The PDK used here is ASAP7 with modified .lib files: the timing, capacitance and power values were changed, while the .lef, .gds and wire RC files are unchanged. All results below are for the modified .lib, and differ from what the original PDK gives.

--- src/rtl/fetch_unit.sv ---
// ---------------------------------------------------------------------------
// fetch_unit
//
// Instruction fetch stage for an in-order pipeline. Keeps the fetch PC and
// issues at most one instruction-memory request at a time. A response is
// either handed straight to the IF/ID register or, while the hazard unit is
// stalling, parked in a one-entry hold buffer until the stall lifts.
// Redirects from later stages override any delivery. A redirect that arrives
// while a request is still in flight sends the FSM to DROP, so the stale
// response is discarded when it comes back.
//
// Parameters
//   RESET_PC       PC loaded on reset
//   NOP_INSTR      instruction presented when nothing valid is delivered
//
// Ports
//   clock          single clock, all state on the rising edge
//   reset          asynchronous, active-high reset
//   pc_write       hazard enable; 0 = stall fetch and hold IF/ID
//   redirect_valid taken branch/jump from a later stage
//   redirect_pc    redirect target
//   imem_req       instruction memory request
//   imem_addr      request address (the fetch PC)
//   imem_gnt       request accepted when imem_req & imem_gnt
//   imem_rvalid    response for the single outstanding request
//   imem_rdata     response instruction
//   if_pc          PC toward IF/ID
//   if_instr       instruction toward IF/ID (NOP_INSTR when not valid)
//   if_valid       if_pc/if_instr carry a real instruction
//   if_id_write    IF/ID write enable (follows pc_write)
//   if_id_flush    IF/ID flush (follows redirect_valid)
// ---------------------------------------------------------------------------
module fetch_unit #(
   parameter logic [31:0] RESET_PC  = 32'h0000_0000,
   parameter logic [31:0] NOP_INSTR = 32'h0000_0013
) (
   input  logic        clock,
   input  logic        reset,
   input  logic        pc_write,
   input  logic        redirect_valid,
   input  logic [31:0] redirect_pc,
   output logic        imem_req,
   output logic [31:0] imem_addr,
   input  logic        imem_gnt,
   input  logic        imem_rvalid,
   input  logic [31:0] imem_rdata,
   output logic [31:0] if_pc,
   output logic [31:0] if_instr,
   output logic        if_valid,
   output logic        if_id_write,
   output logic        if_id_flush
);

   typedef enum logic [1:0] {
      ST_FETCH = 2'd0,  // request pc until granted
      ST_WAIT  = 2'd1,  // request in flight, response pending
      ST_HOLD  = 2'd2,  // response parked in hold buffer during a stall
      ST_DROP  = 2'd3   // request in flight but redirected; discard response
   } state_t;

   state_t      state_q, state_d;
   logic [31:0] pc_q, pc_d;
   logic [31:0] hold_q, hold_d;

   logic        req_c;
   logic        deliver_c;
   logic [31:0] deliver_word_c;

   // ------------------------------------------------------------------------
   // State registers
   // ------------------------------------------------------------------------
   // NOTE: sequential state uses non-blocking assignments so every register
   // samples the values from before the edge, independent of statement order.
   // NOTE: the hold buffer is a single data register, so it is cleared on
   // reset like the rest of the state; nothing here is large enough to be a
   // memory that should be left unreset.
   always_ff @(posedge clock or posedge reset) begin
      if (reset) begin
         state_q <= ST_FETCH;
         pc_q    <= RESET_PC;
         hold_q  <= 32'h0000_0000;
      end else begin
         state_q <= state_d;
         pc_q    <= pc_d;
         hold_q  <= hold_d;
      end
   end

   // ------------------------------------------------------------------------
   // Next-state and delivery logic
   // ------------------------------------------------------------------------
   // NOTE: every signal written here gets a default first, so no path through
   // the case statement can leave one unassigned and infer a latch.
   always_comb begin
      state_d        = state_q;
      pc_d           = pc_q;
      hold_d         = hold_q;
      req_c          = 1'b0;
      deliver_c      = 1'b0;
      deliver_word_c = NOP_INSTR;

      unique case (state_q)
         ST_FETCH: begin
            req_c = 1'b1;
            if (redirect_valid) begin
               // A grant in the redirect cycle still leaves a response in
               // flight that must be thrown away.
               pc_d    = redirect_pc;
               state_d = imem_gnt ? ST_DROP : ST_FETCH;
            end else if (imem_gnt) begin
               state_d = ST_WAIT;
            end
         end

         ST_WAIT: begin
            if (redirect_valid) begin
               pc_d    = redirect_pc;
               state_d = imem_rvalid ? ST_FETCH : ST_DROP;
            end else if (imem_rvalid) begin
               if (pc_write) begin
                  deliver_c      = 1'b1;
                  deliver_word_c = imem_rdata;
                  pc_d           = pc_q + 32'd4;  // wraps modulo 2^32
                  state_d        = ST_FETCH;
               end else begin
                  hold_d  = imem_rdata;
                  state_d = ST_HOLD;
               end
            end
         end

         ST_HOLD: begin
            if (redirect_valid) begin
               pc_d    = redirect_pc;
               state_d = ST_FETCH;
            end else if (pc_write) begin
               deliver_c      = 1'b1;
               deliver_word_c = hold_q;
               pc_d           = pc_q + 32'd4;
               state_d        = ST_FETCH;
            end
         end

         ST_DROP: begin
            if (redirect_valid) begin
               pc_d = redirect_pc;
            end
            if (imem_rvalid) begin
               state_d = ST_FETCH;
            end
         end

         default: begin
            state_d = ST_FETCH;
         end
      endcase
   end

   // ------------------------------------------------------------------------
   // Outputs. Control outputs are gated by reset so they read as idle for the
   // whole time reset is held, even though the inputs may be active.
   // ------------------------------------------------------------------------
   assign imem_req    = req_c & ~reset;
   assign imem_addr   = pc_q;
   assign if_pc       = pc_q;
   assign if_valid    = deliver_c & ~reset;
   assign if_instr    = (deliver_c & ~reset) ? deliver_word_c : NOP_INSTR;
   assign if_id_write = pc_write & ~reset;
   assign if_id_flush = redirect_valid & ~reset;

endmodule

--- config.mk ---
export PLATFORM = asap7
export DESIGN_NAME = fetch_unit
export DESIGN_NICKNAME = d
export VERILOG_FILES = /design/src/rtl/fetch_unit.sv
export SDC_FILE = /design/constraint.sdc
export NUM_CORES = 1
export LEC_CHECK = 0
export ABC_AREA = 1
export BUFFER_PORTS_ARGS = -buffer_cell BUFx3_ASAP7_75t_R
export CORE_ASPECT_RATIO = 1.25
export CORE_MARGIN = 0.5
export CORE_UTILIZATION = 54
export CORNER = TC
export CTS_CLUSTER_DIAMETER = 10
export DETAILED_ROUTE_END_ITERATION = 12
export PLACE_DENSITY = 0.84
export SLEW_MARGIN = 20
export SYNTH_ARGS = -nofsm -noshare
export SYNTH_HDL_FRONTEND = slang
export SYNTH_SLANG_ARGS = --single-unit
export TC_NLDM_LIB_FILES = /design/modified/asap7sc7p5t_AO_RVT_TT_nldm_211120.lib /design/modified/asap7sc7p5t_INVBUF_RVT_TT_nldm_220122.lib /design/modified/asap7sc7p5t_OA_RVT_TT_nldm_211120.lib /design/modified/asap7sc7p5t_SIMPLE_RVT_TT_nldm_211120.lib /design/modified/asap7sc7p5t_SEQ_RVT_TT_nldm_220123.lib
--- constraint.sdc ---
# times in ps, capacitances in fF
create_clock -name clock -period 248 [get_ports clock]
set_input_delay 24.8 -clock clock [delete_from_list [all_inputs] [get_ports clock]]
set_output_delay 24.8 -clock clock [all_outputs]
set_load 2 [all_outputs]
--- asap7_excerpts/config.mk ---
# Excerpt of asap7/config.mk
# A value set with ?= is a default, which the design's own settings replace.
export DONT_USE_CELLS          = *x1p*_ASAP7* *xp*_ASAP7*
export DONT_USE_CELLS          += SDF* ICG*
export IO_PLACER_H             ?= M4
export IO_PLACER_V             ?= M5
export PLACE_DENSITY ?= 0.60
export MIN_ROUTING_LAYER       ?= M2
export MIN_CLK_ROUTING_LAYER   ?= M4
export MAX_ROUTING_LAYER       ?= M7
--- asap7_excerpts/tech.lef ---
# Excerpt of asap7/lef/asap7_tech_1x_201209.lef
LAYER M2
  TYPE ROUTING ;
  DIRECTION HORIZONTAL ;
  WIDTH 0.018 ;
  PITCH 0.045 0.036 ;
END M2
LAYER M3
  TYPE ROUTING ;
  DIRECTION VERTICAL ;
  PITCH 0.036 ;
  WIDTH 0.018 ;
END M3
LAYER M4
  TYPE ROUTING ;
  DIRECTION HORIZONTAL ;
  PITCH 0.048 ;
  WIDTH 0.024 ;
END M4
LAYER M5
  TYPE ROUTING ;
  DIRECTION VERTICAL ;
  PITCH 0.048 ;
  WIDTH 0.024 ;
END M5
LAYER M6
  TYPE ROUTING ;
  DIRECTION HORIZONTAL ;
  PITCH 0.064 ;
  WIDTH 0.032 ;
END M6
LAYER M7
  TYPE ROUTING ;
  DIRECTION VERTICAL ;
  PITCH 0.064 ;
  WIDTH 0.032 ;
  TYPE ROUTING ;
  DIRECTION VERTICAL ;
END M7
# Excerpt of asap7/lef/asap7sc7p5t_28_R_1x_220121a.lef
SITE asap7sc7p5t
  CLASS CORE ;
  SIZE 0.054 BY 0.270 ;
END asap7sc7p5t
--- asap7_excerpts/setRC.tcl ---
# Excerpt of asap7/setRC.tcl
# kohm/um and fF/um, for estimates until the routed wires are extracted.
set_layer_rc -layer M2 -resistance 4.62311E-02 -capacitance 1.84542E-01
set_layer_rc -layer M3 -resistance 3.63251E-02 -capacitance 1.53955E-01
set_layer_rc -layer M4 -resistance 2.03083E-02 -capacitance 1.89434E-01
set_layer_rc -layer M5 -resistance 1.93005E-02 -capacitance 1.71593E-01
set_layer_rc -layer M6 -resistance 1.18619E-02 -capacitance 1.76146E-01
set_layer_rc -layer M7 -resistance 1.25311E-02 -capacitance 1.47030E-01
set_wire_rc -signal -resistance 3.23151E-02 -capacitance 1.73323E-01
set_wire_rc -clock -resistance 5.13971E-02 -capacitance 1.44549E-01
--- asap7_excerpts/modified/cells.lib ---
/* modified .lib: these are not the original PDK's values */
/* Excerpt of the modified library that the flow read. Cells: for some kinds of gate, the type with
   the most instances after synthesis (run 1). Some cells of the worst setup path after synthesis
   (run 1) are included. Delay tables are given for some arcs of that path, cut to the rows and
   columns near its slews and loads. Further tables are examples, with their first few index points
   only. All files have the units and conditions of the first. Everything else is left out. */
/* /design/modified/asap7sc7p5t_AO_RVT_TT_nldm_211120.lib (modified) */
library (asap7sc7p5t_AO_RVT_TT_nldm_211120) {
  delay_model : table_lookup;
  capacitive_load_unit (1,ff);
  leakage_power_unit : "1pW";
  time_unit : "1ps";
  voltage_unit : "1V";
  input_threshold_pct_fall : 50;
  input_threshold_pct_rise : 50;
  nom_voltage : 0.7;
  output_threshold_pct_fall : 50;
  output_threshold_pct_rise : 50;
  slew_lower_threshold_pct_fall : 10;
  slew_lower_threshold_pct_rise : 10;
  slew_upper_threshold_pct_fall : 90;
  slew_upper_threshold_pct_rise : 90;
  lu_table_template (delay_template_7x7_x1) {
    variable_1 : input_net_transition;
    variable_2 : total_output_net_capacitance;
  }
  power_lut_template (power_template_7x7_x1) {
    variable_1 : input_transition_time;
    variable_2 : total_output_net_capacitance;
  }
  cell (AO21x1_ASAP7_75t_R) {
    area : 0.08748;
    leakage_power () {
      value : 97.0664;
    }
    pin (Y) {
      direction : output;
      function : "(A1 * A2) + (B)";
      timing () {
        related_pin : "A1";
        timing_sense : positive_unate;
        timing_type : combinational;
        cell_rise (delay_template_7x7_x1) {
          index_1 ("5, 10");
          index_2 ("0.72, 1.44");
          values ( \
            "11.6117, 13.8907", \
            "12.3832, 14.6612" \
          );
        }
      }
      internal_power () {
        related_pin : "B";
        when : "(!A1 * !A2)";
        rise_power (power_template_7x7_x1) {
          index_1 ("5, 10, 20");
          index_2 ("0.72, 1.44, 2.88");
          values ( \
            "0.0929862, 0.0967159, 0.0997694", \
            "0.089159, 0.092678, 0.0958438", \
            "0.0854091, 0.0883749, 0.0923698" \
          );
        }
      }
    }
    pin (A1) {
      direction : input;
      capacitance : 0.795116;
    }
    pin (A2) {
      direction : input;
      capacitance : 0.815129;
    }
    pin (B) {
      direction : input;
      capacitance : 0.816154;
    }
  }
}
/* /design/modified/asap7sc7p5t_INVBUF_RVT_TT_nldm_220122.lib (modified) */
library (asap7sc7p5t_INVBUF_RVT_TT_nldm_211120) {
  lu_table_template (delay_template_7x7_x1) {
    variable_1 : input_net_transition;
    variable_2 : total_output_net_capacitance;
  }
  cell (BUFx2_ASAP7_75t_R) {
    area : 0.0729;
    leakage_power () {
      value : 105.048;
    }
    pin (Y) {
      direction : output;
      function : "A";
    }
    pin (A) {
      direction : input;
      capacitance : 0.566336;
    }
  }
  cell (BUFx6f_ASAP7_75t_R) {
    area : 0.1458;
    pin (Y) {
      direction : output;
      function : "A";
      timing () {
        related_pin : "A";
        timing_sense : positive_unate;
        timing_type : combinational;
        cell_fall (delay_template_7x7_x1) {
          index_1 ("10, 20, 40");
          index_2 ("5.76, 11.52");
          values ( \
            "16.7464, 19.911", \
            "19.7223, 22.8872", \
            "24.8659, 28.1408" \
          );
        }
      }
    }
    pin (A) {
      direction : input;
      capacitance : 1.27504;
    }
  }
  cell (INVx1_ASAP7_75t_R) {
    area : 0.04374;
    leakage_power () {
      value : 79.2961;
    }
    pin (Y) {
      direction : output;
      function : "!A";
      timing () {
        related_pin : "A";
        timing_sense : negative_unate;
        timing_type : combinational;
        cell_rise (delay_template_7x7_x1) {
          index_1 ("10, 20");
          index_2 ("1.44, 2.88, 5.76");
          values ( \
            "6.15643, 9.17584, 15.2311", \
            "8.09236, 11.2172, 17.2025" \
          );
        }
      }
    }
    pin (A) {
      direction : input;
      capacitance : 0.768711;
    }
  }
}
/* /design/modified/asap7sc7p5t_OA_RVT_TT_nldm_211120.lib (modified) */
library (asap7sc7p5t_OA_RVT_TT_nldm_211120) {
  lu_table_template (delay_template_7x7_x1) {
    variable_1 : input_net_transition;
    variable_2 : total_output_net_capacitance;
  }
  cell (OA21x2_ASAP7_75t_R) {
    area : 0.10206;
    leakage_power () {
      value : 192.048;
    }
    pin (Y) {
      direction : output;
      function : "(A1 * B) + (A2 * B)";
      timing () {
        related_pin : "A1";
        timing_sense : positive_unate;
        timing_type : combinational;
        cell_rise (delay_template_7x7_x1) {
          index_1 ("5, 10");
          index_2 ("1.44, 2.88, 5.76");
          values ( \
            "18.3004, 21.5, 27.0536", \
            "19.6199, 22.8174, 28.3641" \
          );
        }
      }
    }
    pin (A1) {
      direction : input;
      capacitance : 0.765464;
    }
    pin (A2) {
      direction : input;
      capacitance : 0.80715;
    }
    pin (B) {
      direction : input;
      capacitance : 0.790263;
    }
  }
}
/* /design/modified/asap7sc7p5t_SIMPLE_RVT_TT_nldm_211120.lib (modified) */
library (asap7sc7p5t_SIMPLE_RVT_TT_nldm_211120) {
  lu_table_template (delay_template_7x7_x1) {
    variable_1 : input_net_transition;
    variable_2 : total_output_net_capacitance;
  }
  power_lut_template (power_template_7x7_x1) {
    variable_1 : input_transition_time;
    variable_2 : total_output_net_capacitance;
  }
  cell (AND2x2_ASAP7_75t_R) {
    area : 0.08748;
    leakage_power () {
      value : 169.258;
    }
    pin (Y) {
      direction : output;
      function : "(A * B)";
      timing () {
        related_pin : "B";
        timing_sense : positive_unate;
        timing_type : combinational;
        cell_rise (delay_template_7x7_x1) {
          index_1 ("20, 40, 80");
          index_2 ("1.44, 2.88");
          values ( \
            "16.6222, 19.0915", \
            "20.1381, 22.6678", \
            "24.7885, 27.3457" \
          );
        }
      }
    }
    pin (A) {
      direction : input;
      capacitance : 0.729822;
    }
    pin (B) {
      direction : input;
      capacitance : 0.794746;
    }
  }
  cell (NAND2x1_ASAP7_75t_R) {
    area : 0.08748;
    leakage_power () {
      value : 75.7255;
    }
    pin (Y) {
      direction : output;
      function : "(!A) + (!B)";
    }
    pin (A) {
      direction : input;
      capacitance : 1.50508;
    }
    pin (B) {
      direction : input;
      capacitance : 1.5053;
    }
  }
  cell (NAND2x2_ASAP7_75t_R) {
    area : 0.1458;
    pin (Y) {
      direction : output;
      function : "(!A) + (!B)";
      timing () {
        related_pin : "B";
        timing_sense : negative_unate;
        timing_type : combinational;
        cell_fall (delay_template_7x7_x1) {
          index_1 ("5, 10");
          index_2 ("5.76, 11.52");
          values ( \
            "8.31872, 13.6168", \
            "9.39654, 14.6947" \
          );
        }
      }
    }
    pin (A) {
      direction : input;
      capacitance : 2.92152;
    }
    pin (B) {
      direction : input;
      capacitance : 3.10007;
    }
  }
  cell (NOR2x1_ASAP7_75t_R) {
    area : 0.08748;
    leakage_power () {
      value : 94.3722;
    }
    pin (Y) {
      direction : output;
      function : "(!A * !B)";
      internal_power () {
        related_pin : "B";
        rise_power (power_template_7x7_x1) {
          index_1 ("5, 10, 20");
          index_2 ("0.72, 1.44, 2.88");
          values ( \
            "0.189307, 0.193017, 0.195683", \
            "0.183305, 0.189014, 0.190598", \
            "0.179185, 0.182226, 0.185606" \
          );
        }
      }
    }
    pin (A) {
      direction : input;
      capacitance : 1.00136;
    }
    pin (B) {
      direction : input;
      capacitance : 1.01718;
    }
  }
  cell (NOR2x2_ASAP7_75t_R) {
    area : 0.1458;
    pin (Y) {
      direction : output;
      function : "(!A * !B)";
      timing () {
        related_pin : "B";
        timing_sense : negative_unate;
        timing_type : combinational;
        cell_rise (delay_template_7x7_x1) {
          index_1 ("10, 20");
          index_2 ("2.88, 5.76, 11.52");
          values ( \
            "8.88265, 12.8682, 20.6523", \
            "11.0469, 15.0335, 22.8786" \
          );
        }
      }
    }
    pin (A) {
      direction : input;
      capacitance : 1.93079;
    }
    pin (B) {
      direction : input;
      capacitance : 2.05083;
    }
  }
  cell (OR3x1_ASAP7_75t_R) {
    area : 0.08748;
    leakage_power () {
      value : 119.532;
    }
    pin (Y) {
      direction : output;
      function : "(A) + (B) + (C)";
      timing () {
        related_pin : "A";
        timing_sense : positive_unate;
        timing_type : combinational;
        cell_rise (delay_template_7x7_x1) {
          index_1 ("5, 10, 20");
          index_2 ("0.72, 1.44");
          values ( \
            "6.7854, 8.34615", \
            "7.64, 9.1978", \
            "9.10625, 10.6678" \
          );
        }
      }
    }
    pin (A) {
      direction : input;
      capacitance : 0.881348;
    }
    pin (B) {
      direction : input;
      capacitance : 0.824062;
    }
    pin (C) {
      direction : input;
      capacitance : 0.824489;
    }
  }
  cell (TIEHIx1_ASAP7_75t_R) {
    area : 0.04374;
    leakage_power () {
      value : 0.94698;
    }
    pin (H) {
      direction : output;
      function : "1";
    }
  }
  cell (XOR2x2_ASAP7_75t_R) {
    area : 0.16038;
    leakage_power () {
      value : 303.905;
    }
    pin (Y) {
      direction : output;
      function : "(A * !B) + (!A * B)";
      timing () {
        related_pin : "A";
        timing_sense : positive_unate;
        timing_type : combinational;
        when : "!B";
        cell_rise (delay_template_7x7_x1) {
          index_1 ("5, 10");
          index_2 ("1.44, 2.88");
          values ( \
            "12.7665, 14.9317", \
            "13.4351, 15.5987" \
          );
        }
      }
    }
    pin (A) {
      direction : input;
      capacitance : 1.27996;
    }
    pin (B) {
      direction : input;
      capacitance : 1.35112;
    }
  }
}
/* /design/modified/asap7sc7p5t_SEQ_RVT_TT_nldm_220123.lib (modified) */
library (asap7sc7p5t_SEQ_RVT_TT_nldm_220123) {
  lu_table_template (delay_template_7x7) {
    variable_1 : input_net_transition;
    variable_2 : total_output_net_capacitance;
  }
  power_lut_template (passive_power_template_7x1) {
    variable_1 : input_transition_time;
  }
  cell (DFFASRHQNx1_ASAP7_75t_R) {
    area : 0.37908;
    leakage_power () {
      value : 323.182;
    }
    pin (QN) {
      direction : output;
      function : "IQN";
      timing () {
        related_pin : "CLK";
        timing_sense : non_unate;
        timing_type : rising_edge;
        cell_fall (delay_template_7x7) {
          index_1 ("5, 10");
          index_2 ("0.72, 1.44");
          values ( \
            "51.7931, 57.5517", \
            "53.4875, 59.2593" \
          );
        }
      }
    }
    pin (CLK) {
      direction : input;
      capacitance : 0.50456;
      internal_power () {
        when : "(!D * !RESETN * !SETN * !QN)";
        rise_power (passive_power_template_7x1) {
          index_1 ("5, 10, 20");
          values ( \
            "0.328427, 0.324853, 0.31885" \
          );
        }
      }
    }
    pin (D) {
      direction : input;
      capacitance : 0.61223;
    }
    pin (RESETN) {
      direction : input;
      capacitance : 0.806371;
    }
    pin (SETN) {
      direction : input;
      capacitance : 1.1766;
    }
    ff (IQN,IQNN) {
      clear : "!SETN";
      clocked_on : "CLK";
      next_state : "!D";
      preset : "!RESETN";
    }
  }
}
Results with the modified .lib:
* Cells and area after synthesis (run 1), for the excerpt's cell types
** Cells by type
- NOR2x1 :: count 115, area of all instances 10.060 sq um
- INVx1 :: count 87, area of all instances 3.805 sq um
- DFFASRHQNx1 :: count 66, area of all instances 25.019 sq um
- AO21x1 :: count 60, area of all instances 5.249 sq um
- BUFx2 :: count 57, area of all instances 4.155 sq um
- NAND2x1 :: count 45, area of all instances 3.937 sq um
- AND2x2 :: count 41, area of all instances 3.587 sq um
- OR3x1 :: count 31, area of all instances 2.712 sq um
- XOR2x2 :: count 13, area of all instances 2.085 sq um
- OA21x2 :: count 9, area of all instances 0.919 sq um
- BUFx6f :: count 3, area of all instances 0.437 sq um
- NOR2x2 :: count 2, area of all instances 0.292 sq um
- NAND2x2 :: count 1, area of all instances 0.146 sq um
- TIEHIx1 :: count 1, area of all instances 0.044 sq um
- types not in the excerpt (15) :: count 128, area of all instances 13.749 sq um
- total :: count 659, area of all instances 76.195 sq um

* Slew, load and delay along the worst setup path after synthesis (run 1)
OpenSTA, ideal clock, no wires.
** Start of the path
- Path kind :: register -> output
- Launch clock arrival :: 0.0 ps
** Arc by arc
- DFFASRHQNx1 :: pins CLK -> QN, transitions rise -> fall, input transition 0.0 ps, fanout 1, load 1.28 fF, cell delay 54.5 ps
- BUFx6f :: pins A -> Y, transitions fall -> fall, input transition 26.0 ps, fanout 6, load 6.76 fF, cell delay 21.8 ps
- INVx2 :: pins A -> Y, transitions fall -> rise, input transition 10.7 ps, fanout 1, load 3.10 fF, cell delay 6.3 ps
- NAND2x2 :: pins B -> Y, transitions rise -> fall, input transition 8.4 ps, fanout 5, load 7.43 fF, cell delay 10.6 ps
- NOR2x2 :: pins B -> Y, transitions fall -> rise, input transition 17.1 ps, fanout 6, load 5.11 fF, cell delay 13.5 ps
- NOR2x1 :: pins B -> Y, transitions rise -> fall, input transition 19.2 ps, fanout 2, load 1.55 fF, cell delay 10.3 ps
- INVx1 :: pins A -> Y, transitions fall -> rise, input transition 12.9 ps, fanout 2, load 1.91 fF, cell delay 7.7 ps
- AND3x1 :: pins A -> Y, transitions rise -> rise, input transition 10.6 ps, fanout 5, load 3.57 fF, cell delay 25.1 ps
- BUFx3 :: pins A -> Y, transitions rise -> rise, input transition 25.3 ps, fanout 10, load 9.86 fF, cell delay 28.5 ps
- AND2x2 :: pins B -> Y, transitions rise -> rise, input transition 27.7 ps, fanout 1, load 2.00 fF, cell delay 18.9 ps
** End of the path
- Arrival :: 197.3 ps
- Data required time :: 223.2 ps
- Setup slack :: 25.9 ps

Results with the modified .lib:
==> results of run 1 <==
==> logic make-up (layout without fill, tap and decap cells) <==
kind of cell,count (synthesis),count (layout),synth area share
AOI/OAI and AO/OA,130,130,0.176
xor gates and xnor gates,13,13,0.0274
buffers and inverters,162,386,0.135
DFF,66,66,0.328
other,1,66,0.000574
and+or+nand+nor,287,287,0.333
==> worst max path at each step <==
stage	start	end	slack (ps)	cells past startpoint
CTS	state_q[0]$_DFFE_PP0P_	if_instr[19]	-24	9
finish	state_q[0]$_DFFE_PP0P_	if_instr[3]	-31	9
global route	state_q[0]$_DFFE_PP0P_	if_instr[5]	-36	9
floorplan	state_q[0]$_DFFE_PP0P_	if_instr[23]	26	9
detailed placement	state_q[0]$_DFFE_PP0P_	if_instr[0]	9	10
global placement	state_q[0]$_DFFE_PP0P_	if_instr[1]	11	10
==> final cells by class <==
class                   instances  area, um^2
clock inverters                 3       0.190
clock buffers                  12        1.18
repair buffers                281        25.2
inverters                      90        4.11
multi-input cells             430        41.6
well taps                      98        2.86
fillers                       706        37.0
tie cells                      66        2.89
flip-flops and latches         66        25.0
==> placed cells by master, fill, tap and decap left out, types with 20 or more instances in the layout <==
cell type	n
AND2x2	31
AND3x1	33
AO21x1	60
AO32x1	31
AOI21x1	20
BUFx2	73
BUFx3	186
BUFx6f	20
DFFASRHQNx1	66
INVx1	85
NAND2x1	45
NOR2x1	115
OR3x1	31
TIEHIx1	66
==> worst reg2reg max path, stage delays in order (launching register included) <==
cell and delay (ps):
DFFASRHQNx1 67, BUFx3 24, NAND2x1 10, INVx1 8, NOR2x1 10, BUFx3 15, BUFx3 13, AO21x2 35
BUFx3 30, OR3x1 9, OA21x2 18
==> flip-flops by register name (all words and copies together), names as in the netlist <==
| signal | count |
|---|---|
| if_pc | 32 |
| hold_q | 32 |
| state_q | 2 |
==> metrics by stage <==
step,utilization,worst slack [ps]
finish,0.736,-30.5
CTS,0.727,-24.3
global placement,0.664,11.1
global route,0.736,-36.1
floorplan,-,25.9
detailed placement,0.664,9.25
==> power breakdown <==
part | internal [uW] | total, uW | leakage (uW) | switching [uW]
clock | 108 | 229 | 0.00131 | 120
combinational | 764 | 1600 | 0.0670 | 835
sequential | 639 | 807 | 0.0128 | 169
total | 1510 | 2640 | 0.0811 | 1120
==> repair_timing <==
| item | CTS | global route |
|---|---|---|
| hold buffers | 65 | 6 |
| hold endpoints to repair | 62 | 6 |
| gates cloned | 3 | 0 |
| pin swaps | 4 | 6 |
| setup buffers | 7 | 8 |
| resized for setup | 39 | 3 |
| endpoints found under the setup margin | 33 | 37 |
==> layer usage <==
layer / part of all wire / up-vias / global-route usage
M3: 0.57 / 576 / 0.335
M1: - / 2584 / -
M5: 0.033 / 0 / 0.0351
M7: 0 / - / 0
M4: 0.11 / 113 / 0.0430
M6: 0 / 0 / 0
M2: 0.29 / 3603 / 0.269
==> impl_metrics.env, run 1 <==
export IMPL_num_vias=6876
export IMPL_hold_violations=0
export IMPL_place_inst=942
export IMPL_avgViaCountPerCell=6.57
export IMPL_reg2reg_slack_ps=-3
export IMPL_layout_cells_non_filler=1046
export IMPL_core_area_um2=140
export IMPL_report_final_slew_viol_count=0
export IMPL_p_leak_uw=0.0811
export IMPL_cts_tree="done"
export IMPL_antenna_left=0
export IMPL_critPathMaxStageDelay_ps=67
export IMPL_syn_area_um2=76.2
export IMPL_cts_buffer_depth=2
export IMPL_cts_sinks=66
export IMPL_crit_family="buffers and inverters"
export IMPL_worstReg2RegEnd="if_pc[4]$_DFFE_PP0P_"
export IMPL_clkTransAtPathRegs_ps=21
export IMPL_fin_area_um2=103
export IMPL_timing_slew_headroom=0.693
export IMPL_setup_violations=35
export IMPL_yosysSeqAreaShare=0.328
export IMPL_wl_m2_um=551
export IMPL_place_congestion=0.579
export IMPL_arrival_ps=254
export IMPL_area_delta_synth_final_pct=35.2
export IMPL_worst_slack_ps=-30.5
export IMPL_hp_class="in2reg"
export IMPL_failed_checks="negative setup slack"
export IMPL_grt_pass1_vias=6750
export IMPL_maxCapViolations=0
export IMPL_synth_ff_type="DFFASRHQNx1"
export IMPL_fin_crit_sh=1.12
export IMPL_tightest_slew_ps=98.2
export IMPL_powerDensity_nw_per_um2=25600
export IMPL_hpwl_um=1350
export IMPL_wl_m4_um=210
export IMPL_drcViolationCount=0
export IMPL_holdPathEnd="if_pc[5]$_DFFE_PP0P_"
export IMPL_synth_most_common_cell="NOR2x1"
export IMPL_m3_length_um=1110
export IMPL_crit_type="reg2out"
export IMPL_hold_start="redirect_pc[5]"
export IMPL_setup_tns_ps=-922
export IMPL_routed_wl_um=1930
export IMPL_ir_drop_uv=12700
export IMPL_required_ps=223
export IMPL_antennaDiodeCount=0
export IMPL_synthDistinctLibCells=29
export IMPL_min_period_ps=279
export IMPL_final_nets=1014
export IMPL_ys_seq_elements=66
export IMPL_die_w_um=11.6
export IMPL_wl_per_cell_um=1.85
export IMPL_grt_setup_unrepaired="yes"
export IMPL_drt_iter0_markers=97
export IMPL_whs_ps=2.00
export IMPL_outcome="finished with violations"
export IMPL_cts_buffers=9
export IMPL_cts_root_buf="BUFx4"
export IMPL_endpoint_kind="primary output"
export IMPL_critical_path_peak_fanout=8
export IMPL_grt_max_degree=34
export IMPL_ys_warn_count=1
export IMPL_grt_total_usage=0.142
export IMPL_hold_depth=5
export IMPL_cp_num_buf_inv=5
export IMPL_start_util=0.544
export IMPL_synth_avg_cell_area_um2=0.116
export IMPL_dpl_cell_area_um2=93.0
export IMPL_row_count=49
export IMPL_io_pins=170
export IMPL_clock_skew_ps=4.32
export IMPL_async_flop_share=1.00
export IMPL_synth_common_cells="NOR2x1, INVx1, DFFASRHQNx1, AO21x1, BUFx2"
export IMPL_grt_pass1_wl_um=3080
export IMPL_die_area_um2=166
export IMPL_io_buffers=169
export IMPL_yosys_area_top_type_share=0.328
export IMPL_ctsHtreeMaxLevel=3
export IMPL_path_cells="BUFx3 > NAND2x1 > INVx1 > NOR2x1 > INVx1 > AND3x4 > BUFx12f > AND2x2 > BUFx3"
export IMPL_synth_area_leader_cell="DFFASRHQNx1"
export IMPL_syn_instance_count=659
export IMPL_synthTopCellsByArea="DFFASRHQNx1, NOR2x1, AO21x1, BUFx2, NAND2x1"
export IMPL_startpoint_type="flip-flop"
export IMPL_r2r_cells=10
export IMPL_critPathSlowestCell="DFFASRHQNx1"
export IMPL_dr_pass1_iters=4
export IMPL_reg2reg_from="state_q[0]$_DFFE_PP0P_"
export IMPL_max_freq_mhz=3590
export IMPL_clock_latency_ps=54
export IMPL_gr_total_overflow=0
export IMPL_die_h_um=14.3
export IMPL_finalPower_uw=2640
export IMPL_layout_drive_gt1_share=0.409
Power figures use the tool's default switching activity.
==> run 2, diff against run 1 <==
==> constraint.sdc (replaced) <==
# times in ps, capacitances in fF
create_clock -name clock -period 248 [get_ports clock]
set_input_delay 24.8 -clock clock [delete_from_list [all_inputs] [get_ports clock]]
set_output_delay 24.8 -clock clock [all_outputs]
set_load 0.5 [all_outputs]
Results with the modified .lib:
==> impl_metrics.env, run 2 (same netlist as run 1, synthesis figures left out) <==
export IMPL_worst_slack_ps=-24.6
export IMPL_die_area_um2=166
export IMPL_cts_tree="done"
export IMPL_layout_drive_gt1_share=0.408
export IMPL_outcome="finished with violations"
export IMPL_timing_slew_headroom=0.695
export IMPL_clock_latency_ps=53
export IMPL_maxCapViolations=0
export IMPL_place_ws_ps=9.55
export IMPL_crit_family="flip-flops"
export IMPL_tightest_slew_ps=97.6
export IMPL_critical_path_peak_fanout=33
export IMPL_powerDensity_nw_per_um2=25400
export IMPL_num_vias=6728
export IMPL_final_common_cell="BUFx3"
export IMPL_grt_total_usage=0.139
export IMPL_critPathSlowestCell="DFFASRHQNx1"
export IMPL_dr_pass1_iters=4
export IMPL_endpoint_kind="primary output"
export IMPL_whs_ps=4.32
export IMPL_io_pins=170
export IMPL_register_area_um2=25.0
export IMPL_antenna_left=0
export IMPL_cts_sinks=66
export IMPL_core_area_um2=140
export IMPL_grt_max_degree=34
export IMPL_utilization=0.737
export IMPL_drt_iter0_markers=137
export IMPL_setup_tns_ps=-684
export IMPL_failed_checks="negative setup slack"
export IMPL_row_count=49
export IMPL_routed_wl_um=1860
export IMPL_place_inst=942
export IMPL_layout_cells_non_filler=1037
export IMPL_grt_pass1_vias=6643
export IMPL_p_leak_uw=0.0816
export IMPL_ir_drop_uv=11000
export IMPL_cts_buffer_depth=2
export IMPL_mostFrequentLayoutCells="BUFx3, NOR2x1, INVx1"
export IMPL_ctsHtreeMaxLevel=3
export IMPL_clkTransAtPathRegs_ps=19
export IMPL_final_nets=1005
export IMPL_hpwl_um=1350
export IMPL_fillerInstances=698
export IMPL_drcViolationCount=0
export IMPL_gr_total_overflow=0
export IMPL_die_w_um=11.6
export IMPL_min_period_ps=273
export IMPL_max_freq_mhz=3670
export IMPL_cts_root_buf="BUFx4"
export IMPL_multi_input_area_um2=41.7
export IMPL_antennaDiodeCount=0
export IMPL_startpoint_type="flip-flop"
export IMPL_avgViaCountPerCell=6.49
export IMPL_cts_buffers=9
export IMPL_place_congestion=0.580
export IMPL_arrival_ps=248
export IMPL_die_h_um=14.3
export IMPL_grt_pass1_wl_um=3030
export IMPL_start_util=0.544
export IMPL_critPathMaxStageDelay_ps=67
export IMPL_hold_violations=0
export IMPL_wl_per_cell_um=1.80
export IMPL_area_delta_synth_final_pct=35.5
export IMPL_hp_class="in2reg"
export IMPL_crit_path_frequent_cell="BUFx3"
export IMPL_crit_type="reg2out"
export IMPL_setup_violations=33
export IMPL_report_final_slew_viol_count=0
export IMPL_grt_setup_unrepaired="yes"
export IMPL_required_ps=223
export IMPL_path_cells="BUFx3 > NAND2x2 > INVx2 > BUFx12f > AO32x1 > AND2x2 > BUFx3"
export IMPL_fin_crit_sh=1.10
export IMPL_clock_skew_ps=3.47
export IMPL_cp_num_buf_inv=4
export IMPL_io_buffers=169
## run 2: changes by cell type in the layout (fill, tap and decap cells not counted), sizes merged
| cell | previous run | this run |
|---|---|---|
| BUF | 293 | 285 |
| INV | 93 | 92 |
## run 2: final timing paths
path	start	end	slack (ps)	depth (start not counted)
max	state_q[0]$_DFFE_PP0P_	if_instr[17]	-25	7
min	imem_rdata[4]	hold_q[4]$_DFFE_PP0P_	4	3
max reg2reg	state_q[0]$_DFFE_PP0P_	if_pc[4]$_DFFE_PP0P_	8	9
min reg2reg	hold_q[17]$_DFFE_PP0P_	hold_q[17]$_DFFE_PP0P_	58	2
max in group asynchronous	reset	hold_q[29]$_DFFE_PP0P_	184	5
min in group asynchronous	reset	if_pc[0]$_DFFE_PP0P_	15	5
## run 2: worst min-delay path, stage by stage
cell and delay, ps:
BUFx2 13, BUFx3 14, OA21x2 19
## run 2: through the flow
stage | total power (uW) | area, um^2
finish | 2620 | 103
global route | 2700 | 103
CTS | 2600 | 103
detailed placement | 2200 | 93.0
global placement | 2180 | 93.0
floorplan | 1900 | 79.0
## run 2: timing repair
| item | CTS | global route |
|---|---|---|
| gates resized for setup | 41 | 2 |
| hold buffers | 69 | 2 |
| cloned | 2 | 0 |
| setup endpoints to repair | 33 | 33 |
| setup buffers | 6 | 1 |
| endpoints found under the hold margin | 66 | 2 |
| pin swaps | 3 | 2 |
## run 2: report_power, final
group          total [uW]  switching [uW]  internal (uW)  leakage, uW
registers             805             167            638       0.0128
logic                1480             743            739       0.0665
clock network         332             126            206      0.00233
total                2620            1040           1580       0.0816
## run 2: final cells by class
class,instances,share of cell area
flip-flops and latches,66,0.242
repair buffers,272,0.237
clock buffers,13,0.0192
inverters,90,0.0401
multi-input cells,430,0.404
tie cells,66,0.0280
well taps,98,0.0277
clock inverters,2,0.00141
## run 2: layer usage
metal | track usage | wire [um]
M2 | 0.262 | 541
M3 | 0.325 | 1050
M4 | 0.0447 | 204
M5 | 0.0341 | 66
M6 | 0 | 0
M7 | 0 | 0
==> run 3, diff against run 2 <==
--- a/config.mk
+++ b/config.mk
@@ -5,11 +5,10 @@
 export SDC_FILE = /design/constraint.sdc
 export NUM_CORES = 1
 export LEC_CHECK = 0
-export ABC_AREA = 1
 export BUFFER_PORTS_ARGS = -buffer_cell BUFx3_ASAP7_75t_R
 export CORE_ASPECT_RATIO = 1.25
 export CORE_MARGIN = 0.5
-export CORE_UTILIZATION = 54
+export CORE_UTILIZATION = 53
 export CORNER = TC
 export CTS_CLUSTER_DIAMETER = 10
 export DETAILED_ROUTE_END_ITERATION = 12
Results with the modified .lib:
==> impl_metrics.env, run 3 <==
export IMPL_antennaDiodeCount=0
export IMPL_die_area_um2=152
export IMPL_syn_instance_count=524
export IMPL_ctsHtreeMaxLevel=3
export IMPL_io_buffers=169
export IMPL_synthTopCellsByArea="DFFASRHQNx1, OA21x2, BUFx2, AO21x1, AO32x1"
export IMPL_synth_most_common_cell="INVx1"
export IMPL_fin_crit_sh=1.11
export IMPL_max_freq_mhz=3650
export IMPL_ys_seq_elements=66
export IMPL_synth_avg_cell_area_um2=0.130
export IMPL_ir_drop_uv=12700
export IMPL_report_final_slew_viol_count=0
export IMPL_tightest_slew_ps=104
export IMPL_outcome="finished with violations"
export IMPL_area_delta_synth_final_pct=39.4
export IMPL_mostFrequentLayoutCells="BUFx3, BUFx2, INVx1"
export IMPL_endpoint_kind="flip-flop"
export IMPL_grt_pass1_wl_um=2750
export IMPL_start_util=0.543
export IMPL_routed_wl_um=1780
export IMPL_clock_skew_ps=3.27
export IMPL_clock_power_share=0.091
export IMPL_synthDistinctLibCells=37
export IMPL_antenna_left=0
export IMPL_fin_area_um2=95.0
export IMPL_row_count=46
export IMPL_place_ws_ps=6.40
export IMPL_final_nets=885
export IMPL_maxCapViolations=0
export IMPL_worst_slack_ps=-26.1
export IMPL_cts_buffers=9
export IMPL_p_comb_frac=0.621
export IMPL_gr_total_overflow=0
export IMPL_final_common_cell="BUFx3"
export IMPL_grt_setup_unrepaired="yes"
export IMPL_syn_area_um2=68.2
export IMPL_required_ps=284
export IMPL_wl_per_cell_um=1.95
export IMPL_failed_checks="negative setup slack"
export IMPL_p_leak_uw=0.0740
export IMPL_hp_class="in2reg"
export IMPL_hpwl_um=1180
export IMPL_m3_length_um=980
export IMPL_die_w_um=11.1
export IMPL_async_flop_share=1.00
export IMPL_yosysSeqAreaShare=0.367
export IMPL_yosys_area_top_type_share=0.367
export IMPL_synth_common_cells="INVx1, DFFASRHQNx1, BUFx2, OA21x2, AO21x1"
export IMPL_drcViolationCount=0
export IMPL_layout_drive_gt1_share=0.530
export IMPL_avgViaCountPerCell=7.03
export IMPL_grt_pass1_vias=6020
export IMPL_die_h_um=13.7
export IMPL_grt_total_usage=0.141
export IMPL_wl_m2_um=504
export IMPL_crit_type="reg2reg"
export IMPL_wl_m4_um=219
export IMPL_min_period_ps=274
export IMPL_num_vias=6412
export IMPL_startpoint_type="flip-flop"
export IMPL_clkTransAtPathRegs_ps=19
export IMPL_critPathSlowestCell="DFFASRHQNx1"
export IMPL_cts_tree="done"
export IMPL_dpl_cell_area_um2=85.2
export IMPL_crit_family="buffers and inverters"
export IMPL_synth_area_leader_cell="DFFASRHQNx1"
export IMPL_dr_pass1_iters=4
export IMPL_path_cells="BUFx3 > BUFx3 > BUFx3 > XOR2x2 > AND2x2 > BUFx10 > OA22x2 > OA22x2"
export IMPL_synth_ff_type="DFFASRHQNx1"
export IMPL_place_congestion=0.565
export IMPL_hold_violations=0
export IMPL_drt_iter0_markers=177
export IMPL_cts_sinks=66
export IMPL_powerDensity_nw_per_um2=28200
export IMPL_setup_violations=57
export IMPL_p_switching_uw=983
export IMPL_cts_buffer_depth=2
export IMPL_cts_root_buf="BUFx4"
export IMPL_crit_path_frequent_cell="BUFx3"
export IMPL_swShare=0.367
export IMPL_critPathMaxStageDelay_ps=63
export IMPL_power_frac_seq=0.288
export IMPL_critical_path_peak_fanout=19
export IMPL_arrival_ps=310
export IMPL_ys_warn_count=1
export IMPL_timing_slew_headroom=0.676
export IMPL_io_pins=170
export IMPL_power_internal_uw=1700
export IMPL_clock_latency_ps=54
export IMPL_grt_max_degree=69
export IMPL_core_area_um2=125
export IMPL_cp_num_buf_inv=4
[run 3: changes by cell type in the layout (fill, tap and decap cells not counted), moves of 17 or more]
cell / previous run / this run
AND3x1: 33 / 5
AO22x1: 0 / 18
AOI21x1: 20 / 3
NAND2x1: 44 / 6
NOR2x1: 114 / 5
OA21x2: 9 / 48
[run 3: power by group through the flow]
stage | sequential, uW | combinational [uW] | clock [uW]
after floorplan | 785 | 1230 | 0
after global placement | 782 | 1530 | 0
after detailed placement | 784 | 1550 | 0
after CTS | 773 | 1640 | 245
after global routing | 782 | 1720 | 256
final | 773 | 1660 | 244
[run 3: worst paths after layout]
| kind | startpoint | endpoint | slack (ps) | cells past startpoint |
|---|---|---|---|---|
| setup / recovery | state_q[0]$_DFFE_PP0P_ | if_pc[14]$_DFFE_PP0P_ | -26 | 8 |
| hold / removal | redirect_pc[13] | if_pc[13]$_DFFE_PP0P_ | 2 | 4 |
| setup reg to reg | state_q[0]$_DFFE_PP0P_ | if_pc[14]$_DFFE_PP0P_ | -26 | 8 |
| hold reg to reg | if_pc[1]$_DFFE_PP0P_ | if_pc[1]$_DFFE_PP0P_ | 60 | 2 |
| max in group asynchronous | reset | hold_q[14]$_DFFE_PP0P_ | 205 | 4 |
| min in group asynchronous | reset | hold_q[19]$_DFFE_PP0P_ | 7 | 4 |
[run 3: timing repair]
item | in CTS | in global routing
pin swaps | 8 | 3
setup buffers | 6 | 0
endpoints found under the hold margin | 88 | 20
endpoints found under the setup margin | 33 | 58
gates resized for setup | 37 | 0
gates cloned | 3 | 0
hold buffers | 61 | 20
[run 3: worst register-to-register path: stages, from the launching register on]
cell and delay, ps:
DFFASRHQNx1 63, BUFx3 22, BUFx3 16, BUFx3 15
XOR2x2 26, AND2x2 32, BUFx10 32, OA22x2 33
OA22x2 18
[run 3: final cells by class]
class | instances | area, um^2
sequential | 66 | 25.0
clock buffer | 14 | 1.41
multi-input combinational | 305 | 33.5
clock inverter | 2 | 0.117
inverter | 71 | 3.13
fill | 600 | 30.4
tie | 66 | 2.89
timing repair buffer | 296 | 26.2
tap | 92 | 2.68
[run 3: kinds of logic after synthesis]
group,count (synthesis),synth area share
DFF,66,0.367
xor gates and xnor gates,1,0.00235
and+or+nand+nor,99,0.134
AOI/OAI and AO/OA,205,0.346
other,1,0.000642
buffers and inverters,152,0.150
[run 3: metrics by stage]
stage	utilization	std cells	hold WS, ps	power (uW)	setup TNS, ps
floorplan	-	589	27.8	2020	0
global placement	0.679	806	41.6	2310	0
detailed placement	0.679	806	42.1	2340	0
CTS	0.746	892	0.255	2660	-922
global route	0.758	912	0.000389	2750	-1474
finish	0.758	912	1.93	2680	-1069
[run 3: routing by layer]
metal | global-route usage | vias to the layer above | part of all wire
M7 | 0 | - | 0
M6 | 0 | 0 | 0
M5 | 0.0474 | 0 | 0.040
M4 | 0.0364 | 98 | 0.12
M3 | 0.315 | 603 | 0.55
M2 | 0.282 | 3377 | 0.28
M1 | - | 2334 | -
